===== src/rtl/ecpeta_error_monitor_if.sv =====
// rtl/ecpeta_error_monitor_if.sv - sample/result handshake bundle for the ECPETA error monitor
interface ecpeta_error_monitor_if #(
    parameter int N       = 16,
    parameter int LOG_WIN = 10
);
    logic                 start;
    logic                 in_valid;
    logic                 in_ready;
    logic [N-1:0]         a;
    logic [N-1:0]         b;
    logic [N-1:0]         approx_sum;
    logic                 res_valid;
    logic                 res_ready;
    logic [LOG_WIN:0]     err_count;
    logic [N+LOG_WIN:0]   ed_sum;
    logic [N:0]           max_ed;
    logic                 busy;

    // Producer of samples and consumer of results
    modport master (
        output start, in_valid, a, b, approx_sum, res_ready,
        input  in_ready, res_valid, err_count, ed_sum, max_ed, busy
    );

    // The monitor itself
    modport slave (
        input  start, in_valid, a, b, approx_sum, res_ready,
        output in_ready, res_valid, err_count, ed_sum, max_ed, busy
    );
endinterface


===== src/rtl/ecpeta_error_monitor.sv =====
// rtl/ecpeta_error_monitor.sv - windowed error-distance statistics for the ECPETA approximate adder
module ecpeta_error_monitor #(
    parameter int N       = 16,
    parameter int LOG_WIN = 10
) (
    input  logic                 clk,
    input  logic                 rst,
    ecpeta_error_monitor_if.slave bus
);
    localparam logic [1:0] S_IDLE   = 2'd0;
    localparam logic [1:0] S_ACCUM  = 2'd1;
    localparam logic [1:0] S_FLUSH  = 2'd2;
    localparam logic [1:0] S_REPORT = 2'd3;

    // Counter value reached by the final accept of a window
    localparam logic [LOG_WIN:0] C_WIN = {1'b1, {LOG_WIN{1'b0}}};

    logic [1:0]         r_state;
    logic [LOG_WIN:0]   r_cnt;
    logic               r_s1_valid;
    logic [N:0]         r_s1_ed;
    logic [LOG_WIN:0]   r_err_count;
    logic [N+LOG_WIN:0] r_ed_sum;
    logic [N:0]         r_max_ed;

    logic               w_accept;
    logic [N:0]         w_exact;
    logic [N:0]         w_approx;
    logic [N:0]         w_ed;
    logic [LOG_WIN:0]   w_cnt_next;

    assign w_accept   = bus.in_valid && (r_state == S_ACCUM);
    assign w_exact    = {1'b0, bus.a} + {1'b0, bus.b};
    assign w_approx   = {1'b0, bus.approx_sum};
    // The approximate sum may land on either side of the exact one
    assign w_ed       = (w_exact >= w_approx) ? (w_exact - w_approx) : (w_approx - w_exact);
    assign w_cnt_next = r_cnt + 1'b1;

    // Control FSM and sample counter; start only matters in IDLE
    always_ff @(posedge clk or posedge rst) begin
        if (rst) begin
            r_state <= S_IDLE;
            r_cnt   <= '0;
        end else begin
            case (r_state)
                S_IDLE: begin
                    if (bus.start) begin
                        r_state <= S_ACCUM;
                        r_cnt   <= '0;
                    end
                end
                S_ACCUM: begin
                    if (w_accept) begin
                        r_cnt <= w_cnt_next;
                        if (w_cnt_next == C_WIN) r_state <= S_FLUSH;
                    end
                end
                S_FLUSH:  r_state <= S_REPORT;
                default: begin
                    if (bus.res_ready) r_state <= S_IDLE;
                end
            endcase
        end
    end

    // Stage 1: register the error distance of each accepted sample
    always_ff @(posedge clk or posedge rst) begin
        if (rst) begin
            r_s1_valid <= 1'b0;
            r_s1_ed    <= '0;
        end else if (r_state == S_IDLE && bus.start) begin
            r_s1_valid <= 1'b0;
        end else begin
            r_s1_valid <= w_accept;
            if (w_accept) r_s1_ed <= w_ed;
        end
    end

    // Stage 2: accumulate window statistics; results hold through REPORT and IDLE
    always_ff @(posedge clk or posedge rst) begin
        if (rst) begin
            r_err_count <= '0;
            r_ed_sum    <= '0;
            r_max_ed    <= '0;
        end else if (r_state == S_IDLE && bus.start) begin
            r_err_count <= '0;
            r_ed_sum    <= '0;
            r_max_ed    <= '0;
        end else if (r_s1_valid) begin
            r_ed_sum    <= r_ed_sum + {{LOG_WIN{1'b0}}, r_s1_ed};
            r_err_count <= r_err_count + {{LOG_WIN{1'b0}}, (r_s1_ed != '0)};
            if (r_s1_ed > r_max_ed) r_max_ed <= r_s1_ed;
        end
    end

    assign bus.in_ready  = (r_state == S_ACCUM);
    assign bus.res_valid = (r_state == S_REPORT);
    assign bus.busy      = (r_state != S_IDLE);
    assign bus.err_count = r_err_count;
    assign bus.ed_sum    = r_ed_sum;
    assign bus.max_ed    = r_max_ed;
endmodule


===== src/flat_wrapper.sv =====
// flat-port wrapper written by rule: the top's interface ports become plain ports
module ecpeta_error_monitor_flat 
#(
    parameter int N       = 16,
    parameter int LOG_WIN = 10
)
  (clk, rst, bus_start, bus_in_valid, bus_a, bus_b, bus_approx_sum, bus_res_ready, bus_in_ready, bus_res_valid, bus_err_count, bus_ed_sum, bus_max_ed, bus_busy);
  ecpeta_error_monitor_if #(.N(N), .LOG_WIN(LOG_WIN)) bus_i ();
  input  logic clk;
  input  logic rst;
  input wire logic [$bits(bus_i.start)-1:0] bus_start;
  input wire logic [$bits(bus_i.in_valid)-1:0] bus_in_valid;
  input wire logic [$bits(bus_i.a)-1:0] bus_a;
  input wire logic [$bits(bus_i.b)-1:0] bus_b;
  input wire logic [$bits(bus_i.approx_sum)-1:0] bus_approx_sum;
  input wire logic [$bits(bus_i.res_ready)-1:0] bus_res_ready;
  output wire logic [$bits(bus_i.in_ready)-1:0] bus_in_ready;
  output wire logic [$bits(bus_i.res_valid)-1:0] bus_res_valid;
  output wire logic [$bits(bus_i.err_count)-1:0] bus_err_count;
  output wire logic [$bits(bus_i.ed_sum)-1:0] bus_ed_sum;
  output wire logic [$bits(bus_i.max_ed)-1:0] bus_max_ed;
  output wire logic [$bits(bus_i.busy)-1:0] bus_busy;
  assign bus_i.start = bus_start;
  assign bus_i.in_valid = bus_in_valid;
  assign bus_i.a = bus_a;
  assign bus_i.b = bus_b;
  assign bus_i.approx_sum = bus_approx_sum;
  assign bus_i.res_ready = bus_res_ready;
  assign bus_in_ready = bus_i.in_ready;
  assign bus_res_valid = bus_i.res_valid;
  assign bus_err_count = bus_i.err_count;
  assign bus_ed_sum = bus_i.ed_sum;
  assign bus_max_ed = bus_i.max_ed;
  assign bus_busy = bus_i.busy;
  ecpeta_error_monitor #(.N(N), .LOG_WIN(LOG_WIN)) u_core (.clk(clk), .rst(rst), .bus(bus_i));
endmodule

===== config.mk =====
export PLATFORM = asap7
export DESIGN_NAME = ecpeta_error_monitor_flat
export DESIGN_NICKNAME = d
export VERILOG_FILES = /design/src/rtl/ecpeta_error_monitor_if.sv /design/src/rtl/ecpeta_error_monitor.sv /design/src/flat_wrapper.sv
export SDC_FILE = /design/constraint.sdc
export NUM_CORES = 1
export LEC_CHECK = 0
export BUFFER_PORTS_ARGS = -buffer_cell BUFx2_ASAP7_75t_R
export CORE_MARGIN = 2
export CORE_UTILIZATION = 55
export CORNER = BC
export DETAILED_ROUTE_END_ITERATION = 8
export PLACE_DENSITY = 0.8
export SLEW_MARGIN = 20
export SYNTH_ARGS = -nofsm -noshare
export SYNTH_HDL_FRONTEND = slang
export SYNTH_SLANG_ARGS = --single-unit

===== constraint.sdc =====
# times in ps, capacitances in fF
create_clock -name clk -period 1300 [get_ports clk]
set_input_delay 195 -clock clk [delete_from_list [all_inputs] [get_ports clk]]
set_output_delay 195 -clock clk [all_outputs]
set_load 5 [all_outputs]

# == Yosys cells after proc, flatten, opt, wreduce, memory -nomap -nowiden ==
# Cells that the tools add are included.
# op_classes
magnitude_cmp,2
muxes,17
bitwise,1
n_addsub,6
eq_ne,7
reduce_logical,13
# op_table
cell,count
17-bit 2-to-1 mux,4
27-bit 2-to-1 mux,2
11-bit 2-to-1 mux,4
27-bit by 17-bit adder with 27-bit output,1
11-bit one-hot mux with 2 select lines,1
16-bit by 16-bit adder with 17-bit output,1
17-bit by 16-bit greater-or-equal comparator with 1-bit output,1
17-bit > comparator,1
17-bit nonzero test,1
16-bit by 17-bit subtractor with 17-bit output,1
17-bit by 16-bit subtractor with 17-bit output,1
11-bit by 1-bit adder with 11-bit output,1
11-bit by 1-bit adder with 11-bit output (second input constant),1
11-bit == test (second input constant),1
2-bit 2-to-1 mux,4
2-bit nonzero test,4
2-bit one-hot mux with 3 select lines,1
2-bit == test (second input constant),2
2-bit by 1-bit != test with 1-bit output (second input constant),2
2-bit AND reduction,2
4-bit AND reduction,1
4-bit nonzero test,1
3-bit AND reduction,1
2-bit by 1-bit == test with 1-bit output (second input constant),1
5 further kinds,6
# totals
ff_bits,86
out_inout_bits,58
input_bits,53
wordCells,53

# == Longest topological paths before layout ==
# Gate-level depths: netlist (run 1).
# logic_depth
word_depth,5
depth_mapped,16

# == Least setup slack after synthesis (run 1) ==
# No wires, ideal clock.
# synth_timing
kind,input-to-reg
from,in bus_a[1]
to,reg u_core.r_s1_ed[2]
path_stages,15
arrival_ps,546.9
path_buffers,1
setup_ps,14.7
path_slack_ps,738.4
cell_sequence,INVx1 -> FAx1 -> INVx1 -> AO31x2 -> AO22x1 -> AO221x1 -> OA211x2 -> OA31x2 -> OA21x2 -> OA31x2 -> OAI21x1 -> BUFx6f -> NAND2x1 -> AND3x1 -> OA31x2
# synth_between
elab_chain_cells,3
# synth_lines
element,line,rtl
"start, declared",flat_wrapper.sv:13,input wire logic [$bits(bus_i.a)-1:0] bus_a;
16-bit by 16-bit adder with 17-bit output *,ecpeta_error_monitor.sv:33,"assign w_exact = {1'b0, bus.a} + {1'b0, bus.b};"
"16-bit by 17-bit subtractor with 17-bit output, or another cell as far along",ecpeta_error_monitor.sv:36,assign w_ed = (w_exact >= w_approx) ? (w_exact - w_approx) : (w_approx - w_exact);
17-bit 2-to-1 mux *,ecpeta_error_monitor.sv:36,
"end signal, assigned",ecpeta_error_monitor.sv:75,if (w_accept) r_s1_ed <= w_ed;
"end, declared",ecpeta_error_monitor.sv:21,logic [N:0] r_s1_ed;
# Every way passes the cells marked *; elsewhere a longest branch is shown, timed or not.
# A chain may end at the register's enable or synchronous reset.

# == Final worst setup path (run 1) ==
# layout_timing
from,in bus_b[0]
to,reg u_core.r_s1_ed[10]
# layout_between
elab_chain_cells,3
# layout_lines
element,line,rtl
"start, declared",flat_wrapper.sv:14,input wire logic [$bits(bus_i.b)-1:0] bus_b;
16-bit by 16-bit adder with 17-bit output *,ecpeta_error_monitor.sv:33,
"16-bit by 17-bit subtractor with 17-bit output, or another cell as far along",ecpeta_error_monitor.sv:36,
17-bit 2-to-1 mux *,ecpeta_error_monitor.sv:36,
# Marks and branches as above.

==> flow_metrics.env, run 1 <==
export IMPL_status="complete, no violations"
export IMPL_synth_compound_area_frac=0.255
export IMPL_use_m4=0.0237
export IMPL_tightest_slew_ps=203
export IMPL_worstSkewPairLatency_ps=50
export IMPL_post_cts_resized=0
export IMPL_drt_vias_per_instance=7.38
export IMPL_wirelength_um=2490
export IMPL_final_cells=1247
export IMPL_synth_top_area_share=0.260
export IMPL_die_w_um=19.1
export IMPL_grt_pass1_vias=8350
export IMPL_post_place_cells=1231
export IMPL_top_usage_layer="M2"
export IMPL_synth_seq_area_share=0.260
export IMPL_grt_start_max_net_pins=65
export IMPL_total_power_uw=872
export IMPL_via_count=9198
export IMPL_overflow=0
export IMPL_yosys_area_share_xor_xnor=0.123
export IMPL_num_rows=55
export IMPL_power_leakage_uw=0.0818
export IMPL_async_flop_share=1.00
export IMPL_start_kind="input port"
export IMPL_synth_fa_ha_area_frac=0.0520
export IMPL_clock_sinks=86
export IMPL_worstPathArrival_ps=623
export IMPL_top_level_ports=111
export IMPL_hp_class="flip-flop to flip-flop"
export IMPL_hold_violations=0
export IMPL_layout_drive_gt1_share=0.422
export IMPL_yosysTopAreaCell="DFFASRHQNx1"
export IMPL_synth_simple_area_share=0.243
export IMPL_crit_fanout=19
export IMPL_synthTopCellsByArea="DFFASRHQNx1 (26%), XNOR2x2 (7.2%), AND2x2 (4.7%), XOR2x2 (4.6%), MAJx2 (4.4%)"
export IMPL_grt_pass1_wl_um=4020
export IMPL_drt_iter0_drc=283
export IMPL_synth_cell_type_count=45
export IMPL_crit_path_end_kind="flip-flop"
export IMPL_slew_viol_final=0
export IMPL_use_m3=0.170
export IMPL_htreeDepth=3
export IMPL_die_h_um=19.1
export IMPL_ys_flop_type="DFFASRHQNx1"
export IMPL_nNetsFinal=1190
export IMPL_initial_utilization=0.563
export IMPL_cts_hold_buf=0
export IMPL_root_buffer="BUFx4"
export IMPL_dieArea_sq_um=365
export IMPL_fp_coreArea_sq_um=223
export IMPL_crit_type="input port to flip-flop"
export IMPL_holdWs_ps=39.1
export IMPL_rsz0062_at_grt="no"
export IMPL_wl_per_cell_um=2.00
export IMPL_io_buffer_count=110
export IMPL_grt_use_total=0.0816
export IMPL_syn_to_final_growth_pct=10.8
export IMPL_finalClockSkew_ps=3.93
export IMPL_post_synth_top_count_cell="INVx1"
export IMPL_cap_violations=0
export IMPL_cts_clk_slew_worst_paths_ps=22
export IMPL_post_cts_setup_buffer_count=0
export IMPL_cts_buffer_depth=2
export IMPL_avgSynthCellArea_sq_um=0.129
export IMPL_diodes=0
export IMPL_finalSetupTns_ps=0
export IMPL_cts_buffers=9
export IMPL_synth_common_cells="INVx1 (108), DFFASRHQNx1 (86), AND2x2 (67)"
export IMPL_drc=0
export IMPL_dp_hpwl_um=2020
export IMPL_ant_nets=0
export IMPL_place_congestion=0.615
export IMPL_syn_inst=970
export IMPL_max_freq_mhz=1730
export IMPL_final_util=0.624
export IMPL_synth_comb_area_leader="compound AO/OA/AOI/OAI gates"
export IMPL_min_path_cells=1
export IMPL_max_vdd_ir_drop_v=0.00266
export IMPL_p_per_area_mw_per_mm2=6270
export IMPL_slew_headroom=0.365
export IMPL_r2r_cells=16
export IMPL_synth_area_sq_um=126
export IMPL_ys_ff_latch=86
export IMPL_ys_warn_count=1
export IMPL_m2_usage=0.182
export IMPL_dr_pass1_iters=4
export IMPL_cts_tree="done"
export IMPL_fill_cells=1234
export IMPL_setup_viol=0
export IMPL_min_period_over_period=0.446
export IMPL_worst_ep_required_time_ps=1344
export IMPL_post_route_min_period_ps=579
layer usage:
layer | share of wire | routed length (um) | vias to the layer above
M2 | 0.37 | 927 | 5008
M1 | - | - | 3614
M7 | 0 | 0 | -
M5 | 0.029 | 73 | 0
M4 | 0.093 | 231 | 71
M6 | 0 | 0 | 0
M3 | 0.51 | 1260 | 505
report_power, final:
part           internal [uW]  switching, uW  total, uW
clock                   25.6           39.3       64.9
sequential               158           72.3        230
combinational            311            266        578
cell families after synthesis:
group / count (synthesis)
xor gates and xnor gates: 96
DFF: 86
and+or+nand+nor: 332
adders and majority gates: 47
AOI/OAI and AO/OA: 254
other: 1
buffers and inverters: 154
state kept, by name, summed over array words and instances (netlist names):
| name | count |
|---|---|
| u_core.r_cnt | 11 |
| u_core.r_state | 2 |
| u_core.bus.err_count | 11 |
| u_core.r_s1_valid | 1 |
| u_core.bus.ed_sum | 27 |
| u_core.bus.max_ed | 17 |
| u_core.r_s1_ed | 17 |
critical path: stages:
cell and delay, ps:
BUFx2 16, NAND2x1 14, FAx1 66, INVx1 32
AO31x2 25, AO22x1 20, AO22x1 22, OA211x2 21
OA31x2 25, OA21x2 21, OA31x2 27, OAI21x1 41
OA211x2 54, OR3x1 23, AO31x2 14
layout by cell type (no fill, tap or decap), types with 6 or more instances in the layout:
cell	instances
AO221x1	12
AND3x1	49
AND2x2	67
OA21x2	29
AO21x1	60
AOI21x1	14
NAND3x1	6
AO22x1	9
TIEHIx1	86
XOR2x2	36
AND4x1	17
XNOR2x2	56
AO31x2	11
OR4x1	22
MAJx2	42
OA211x2	44
INVx1	107
NOR2x1	14
DFFASRHQNx1	86
OR3x1	44
NAND2x1	61
BUFx4	9
OA31x2	11
OAI21x1	35
BUFx2	110
OR2x2	40
AOI211x1	7
final cells by class:
type | count | area, sq um | share of cell area
Multi-Input combinational cell | 729 | 84.4 | 0.607
Clock inverter | 6 | 1.02 | 0.00734
Tap cell | 110 | 3.21 | 0.0231
Timing Repair Buffer | 112 | 8.19 | 0.0589
Sequential cell | 86 | 32.6 | 0.234
Inverter | 108 | 4.74 | 0.0341
Clock buffer | 10 | 1.15 | 0.00828
Tie cell | 86 | 3.76 | 0.0270
per-stage QoR:
step           instance area [sq um]  worst slack [ps]
6_report                         139               721
2_1_floorplan                    129               738
3_5_place_dp                     137               674
3_3_place_gp                     137               681
4_1_cts                          139               726
5_1_grt                          139               712
final timing paths:
| check | startpoint | end | slack, ps |
|---|---|---|---|
| setup / recovery | bus_b[0] | u_core.r_s1_ed[10] | 721 |
| hold / removal | u_core.r_cnt[10] | u_core.r_cnt[10] | 39 |
| setup reg to reg | u_core.r_s1_ed[0] | u_core.bus.ed_sum[22] | 888 |
| hold reg to reg | u_core.r_cnt[10] | u_core.r_cnt[10] | 39 |
| max in group asynchronous | rst | u_core.bus.max_ed[5] | 1036 |
| min in group asynchronous | rst | u_core.bus.ed_sum[20] | 161 |
Power figures use the tool's default switching activity.
==> run 2: changes to the inputs <==
- PLACE_DENSITY: 0.8 -> 0.83
- clock period: 1300 -> 470 ps (I/O delays scaled with it)
==> run 2 against run 1 <==
  * Largest power group unchanged
  * Highest routed layer unchanged
  * Critical path depth up 1
  * Setup slack worse by 670 ps
  * Hold slack worse by 4.5 ps
  * Global-route usage about the same
  * Wire length grew 0.80%
  * Largest cell class unchanged
  * Clock power increased to 2.8 times the previous value
  * Clock-buffer cell count down 1
  * Via count rose by 0.74%
  * Cell count increased by 0.24%
  * Design area is 0.72% higher
==> flow_metrics.env, run 2 (synthesized netlist as in run 1, its figures left out) <==
export IMPL_status="complete, no violations"
export IMPL_grt_pass1_wl_um=4030
export IMPL_crit_fanout=5
export IMPL_overflow=0
export IMPL_io_buffer_count=110
export IMPL_top_level_ports=111
export IMPL_total_power_uw=2420
export IMPL_slew_viol_final=0
export IMPL_setup_viol=0
export IMPL_post_route_min_period_ps=418
export IMPL_root_buffer="BUFx4"
export IMPL_dp_hpwl_um=2050
export IMPL_finalClockSkew_ps=4.18
export IMPL_hp_class="input port to flip-flop"
export IMPL_timing_critical_path_from="u_core.r_s1_ed[0]"
export IMPL_post_place_cells=1234
export IMPL_dr_pass1_iters=4
export IMPL_fin_ws_ps=52.3
export IMPL_wl_per_cell_um=2.01
export IMPL_post_cts_setup_buffer_count=0
export IMPL_grt_pass1_vias=8495
export IMPL_r2r_start="u_core.r_s1_ed[0]"
export IMPL_use_m4=0.0238
export IMPL_clock_sinks=86
export IMPL_final_cells=1250
export IMPL_max_vdd_ir_drop_v=0.00787
export IMPL_final_common_cell="BUFx2"
export IMPL_pre_cts_slack_ps=6.87
export IMPL_worstPathArrival_ps=456
export IMPL_m2_usage=0.173
export IMPL_die_h_um=19.1
export IMPL_cts_hold_buf=0
export IMPL_crit_path_end_kind="flip-flop"
export IMPL_cts_buffers=9
export IMPL_worst_ep_required_time_ps=508
export IMPL_fp_coreArea_sq_um=223
export IMPL_place_congestion=0.611
export IMPL_htreeDepth=3
export IMPL_nNetsFinal=1193
export IMPL_r2r_cells=16
export IMPL_min_period_over_period=0.889
export IMPL_cts_tree="done"
export IMPL_p_per_area_mw_per_mm2=17300
export IMPL_start_kind="flip-flop"
export IMPL_max_freq_mhz=2390
export IMPL_wirelength_um=2510
export IMPL_rsz0062_at_grt="no"
export IMPL_holdWs_ps=34.7
export IMPL_via_count=9266
export IMPL_die_w_um=19.1
export IMPL_syn_to_final_growth_pct=11.6
export IMPL_num_rows=55
export IMPL_drt_iter0_drc=210
export IMPL_grt_use_total=0.0817
export IMPL_cts_buffer_depth=2
export IMPL_hold_violations=0
export IMPL_post_cts_resized=0
export IMPL_cap_violations=0
export IMPL_drt_vias_per_instance=7.41
export IMPL_crit_type="flip-flop to flip-flop"
export IMPL_use_m3=0.180
export IMPL_slew_headroom=0.445
export IMPL_final_cell_mix="BUFx2 (110), INVx1 (107), DFFASRHQNx1 (86), TIEHIx1 (86), AND2x2 (67)"
export IMPL_initial_utilization=0.563
export IMPL_worstSkewPairLatency_ps=51
export IMPL_top_usage_layer="M3"
export IMPL_dieArea_sq_um=365
export IMPL_power_leakage_uw=0.0821
export IMPL_largest_register_ffs=27
export IMPL_min_path_cells=3
export IMPL_drc=0
export IMPL_ant_nets=0
export IMPL_tightest_slew_ps=177
export IMPL_grt_start_max_net_pins=65
export IMPL_cts_clk_slew_worst_paths_ps=23
export IMPL_layout_drive_gt1_share=0.424
export IMPL_diodes=0
export IMPL_finalSetupTns_ps=0
export IMPL_hp_start="bus_res_ready"
[run 2: cell count changes in the layout (fill, tap and decap cells not counted), sizes merged]
cell     previous run  this run
CKINVDC             2         5
BUF               122       124
INV               112       110
[run 2: worst paths after layout]
check                                        endpoint  slack [ps]
min in group asynchronous           u_core.r_state[0]          42
worst min register to register       u_core.r_cnt[10]          40
worst max-delay path            u_core.bus.ed_sum[22]          52
max in group asynchronous        u_core.bus.ed_sum[7]         314
worst min-delay path                u_core.r_state[1]          35
worst max register to register  u_core.bus.ed_sum[22]          52
[run 2: layout make-up]
class / count / area [sq um]
Multi-Input combinational cell: 729 / 84.4
Tap cell: 110 / 3.21
Clock inverter: 7 / 1.94
Timing Repair Buffer: 115 / 8.51
Sequential cell: 86 / 32.6
Tie cell: 86 / 3.76
Clock buffer: 9 / 0.919
Fill cell: 1203 / 82.9
Inverter: 108 / 4.74
[run 2: routing by layer]
| metal | wire [um] | up-vias |
|---|---|---|
| M7 | 0 | - |
| M6 | 0 | 0 |
| M5 | 68 | 0 |
| M4 | 235 | 82 |
| M3 | 1310 | 527 |
| M2 | 897 | 5036 |
| M1 | - | 3621 |
[run 2: power by group]
group / internal, uW / switching (uW)
logic: 863 / 741
clock network: 62.7 / 121
registers: 436 / 201
[run 2: metrics by stage]
| step | area (sq um) | util |
|---|---|---|
| after floorplan | 129 | - |
| after global placement | 137 | 0.616 |
| after detailed placement | 137 | 0.616 |
| after CTS | 140 | 0.628 |
| after global routing | 140 | 0.628 |
| final | 140 | 0.628 |
[run 2: critical path, stage by stage, from the launching register on]
cell and delay [ps]:
DFFASRHQNx1 57, OR2x2 24, FAx1 16, INVx1 17
FAx1 26, INVx1 12, MAJx2 22, MAJx2 21
OA211x2 25, OA31x2 20, OA31x2 22, OA211x2 25
OA31x2 23, OR4x1 37, NOR2x1 17, XNOR2x2 24
AND2x2 14
==> run 3: changes to the inputs <==
- RECOVER_POWER: unset -> 25
==> run 3 against run 2 <==
  * Hold slack got worse by 0.21 ps
  * Design area barely moved
  * Total power barely moved
  * Highest routed layer unchanged
  * Utilization barely moved
  * Clock-buffer cell count did not move
  * Clock skew rose by 0.27 ps
  * Register-to-register slack barely moved
  * Largest power group unchanged
==> flow_metrics.env, run 3 (synthesized netlist as in run 1, its figures left out) <==
export IMPL_status="complete, no violations"
export IMPL_die_h_um=19.1
export IMPL_num_rows=55
export IMPL_cts_hold_buf=0
export IMPL_max_freq_mhz=2400
export IMPL_slew_viol_final=0
export IMPL_post_route_min_period_ps=417
export IMPL_finalClockSkew_ps=4.45
export IMPL_hp_class="input port to flip-flop"
export IMPL_ant_nets=0
export IMPL_max_vdd_ir_drop_v=0.00787
export IMPL_io_buffer_count=110
export IMPL_cts_clk_slew_worst_paths_ps=24
export IMPL_final_cell_mix="BUFx2 (111), INVx1 (108), DFFASRHQNx1 (86), TIEHIx1 (86), AND2x2 (67)"
export IMPL_fill_cells=1205
export IMPL_post_cts_resized=0
export IMPL_worst_ep_required_time_ps=508
export IMPL_drt_vias_per_instance=7.46
export IMPL_fp_coreArea_sq_um=223
export IMPL_grt_start_max_net_pins=65
export IMPL_p_per_area_mw_per_mm2=17300
export IMPL_layout_drive_gt1_share=0.423
export IMPL_hold_violations=0
export IMPL_diodes=0
export IMPL_dr_pass1_iters=4
export IMPL_overflow=0
export IMPL_total_power_uw=2420
export IMPL_nNetsFinal=1193
export IMPL_place_congestion=0.611
export IMPL_setup_viol=0
export IMPL_holdWs_ps=34.4
export IMPL_min_period_over_period=0.887
export IMPL_post_cts_setup_buffer_count=0
export IMPL_cts_tree="done"
export IMPL_clock_sinks=86
export IMPL_dieArea_sq_um=365
export IMPL_start_kind="flip-flop"
export IMPL_finalSetupTns_ps=0
export IMPL_wirelength_um=2510
export IMPL_drc=0
export IMPL_drt_iter0_drc=235
export IMPL_cts_buffer_depth=2
export IMPL_cts_buffers=9
export IMPL_worstPathArrival_ps=455
export IMPL_grt_pass1_wl_um=4030
export IMPL_grt_pass1_vias=8495
export IMPL_initial_utilization=0.563
export IMPL_grt_use_total=0.0817
export IMPL_crit_path_end_kind="flip-flop"
export IMPL_worstPathCellList="OR2x2 > FAx1 > INVx1 > FAx1 > INVx1 > MAJx2 > MAJx2 > OA211x2 > OA31x2 > OA31x2 > OA211x2 > OA31x2 > OR4x1 > NOR2x1 > XNOR2x2 > AND2x2"
export IMPL_wl_m4_um=225
export IMPL_cp_common_cell="OA31x2"
export IMPL_worstSkewPairLatency_ps=51
export IMPL_htreeDepth=3
export IMPL_m3_length_um=1310
export IMPL_cpPeakStageDelay_ps=57
export IMPL_wl_per_cell_um=2.01
export IMPL_cap_violations=0
export IMPL_final_common_cell="BUFx2"
export IMPL_dp_hpwl_um=2050
export IMPL_rsz0062_at_grt="no"
export IMPL_tightest_slew_ps=295
export IMPL_largest_register_ffs=27
export IMPL_slew_headroom=0.0784
export IMPL_final_util=0.628
export IMPL_die_w_um=19.1
export IMPL_crit_fanout=5
export IMPL_top_level_ports=111
export IMPL_wl_m2_um=903
export IMPL_syn_to_final_growth_pct=11.6
export IMPL_root_buffer="BUFx4"
export IMPL_crit_slowest_cell="DFFASRHQNx1"
export IMPL_power_leakage_uw=0.0821
export IMPL_via_count=9320
export IMPL_crit_type="flip-flop to flip-flop"
## run 3: area by class of cell
type	instances	area [sq um]	share of cell area
clock buffers	9	0.919	0.00656
inverters	108	4.72	0.0337
well taps	110	3.21	0.0229
flip-flops and latches	86	32.6	0.233
multi-input cells	729	84.4	0.603
repair buffers	115	8.50	0.0607
tie cells	86	3.76	0.0269
clock inverters	7	1.94	0.0138
## run 3: worst max-delay path: cells and delay by family (launching register included)
family	cells	cell delay [ps]
AOI/OAI and AO/OA	5	115
and+or+nand+nor	4	92
adders and majority gates	4	84
DFF	1	57
buffers and inverters	2	29
xor gates and xnor gates	1	24
## run 3: per-stage QoR
step	instances	setup WS (ps)	cell area (sq um)
after detailed placement	1234	6.87	137
final	1250	53.2	140
after CTS	1250	55.8	140
after global routing	1250	43.6	140
after floorplan	1055	32.9	129
after global placement	1234	12.9	137
## run 3: final timing paths
kind / start / endpoint / slack (ps) / cells past startpoint
hold reg to reg: u_core.r_cnt[10] / u_core.r_cnt[10] / 40 / 1
setup reg to reg: u_core.r_s1_ed[0] / u_core.bus.ed_sum[22] / 53 / 16
max in group asynchronous: rst / u_core.bus.ed_sum[7] / 233 / 3
min in group asynchronous: rst / u_core.r_state[0] / 81 / 2
hold / removal: bus_res_ready / u_core.r_state[1] / 34 / 3
setup / recovery: u_core.r_s1_ed[0] / u_core.bus.ed_sum[22] / 53 / 16
## run 3: per-layer routing
layer	share of wire	GRT usage	up-vias
M5	0.027	0.0172	0
M3	0.52	0.180	506
M6	0	0	0
M7	0	0	-
M2	0.36	0.173	5115
M4	0.090	0.0238	78
M1	-	-	3621
## run 3: power by group
part	internal [uW]	switching [uW]
sequential	436	201
clock	62.7	120
combinational	863	741
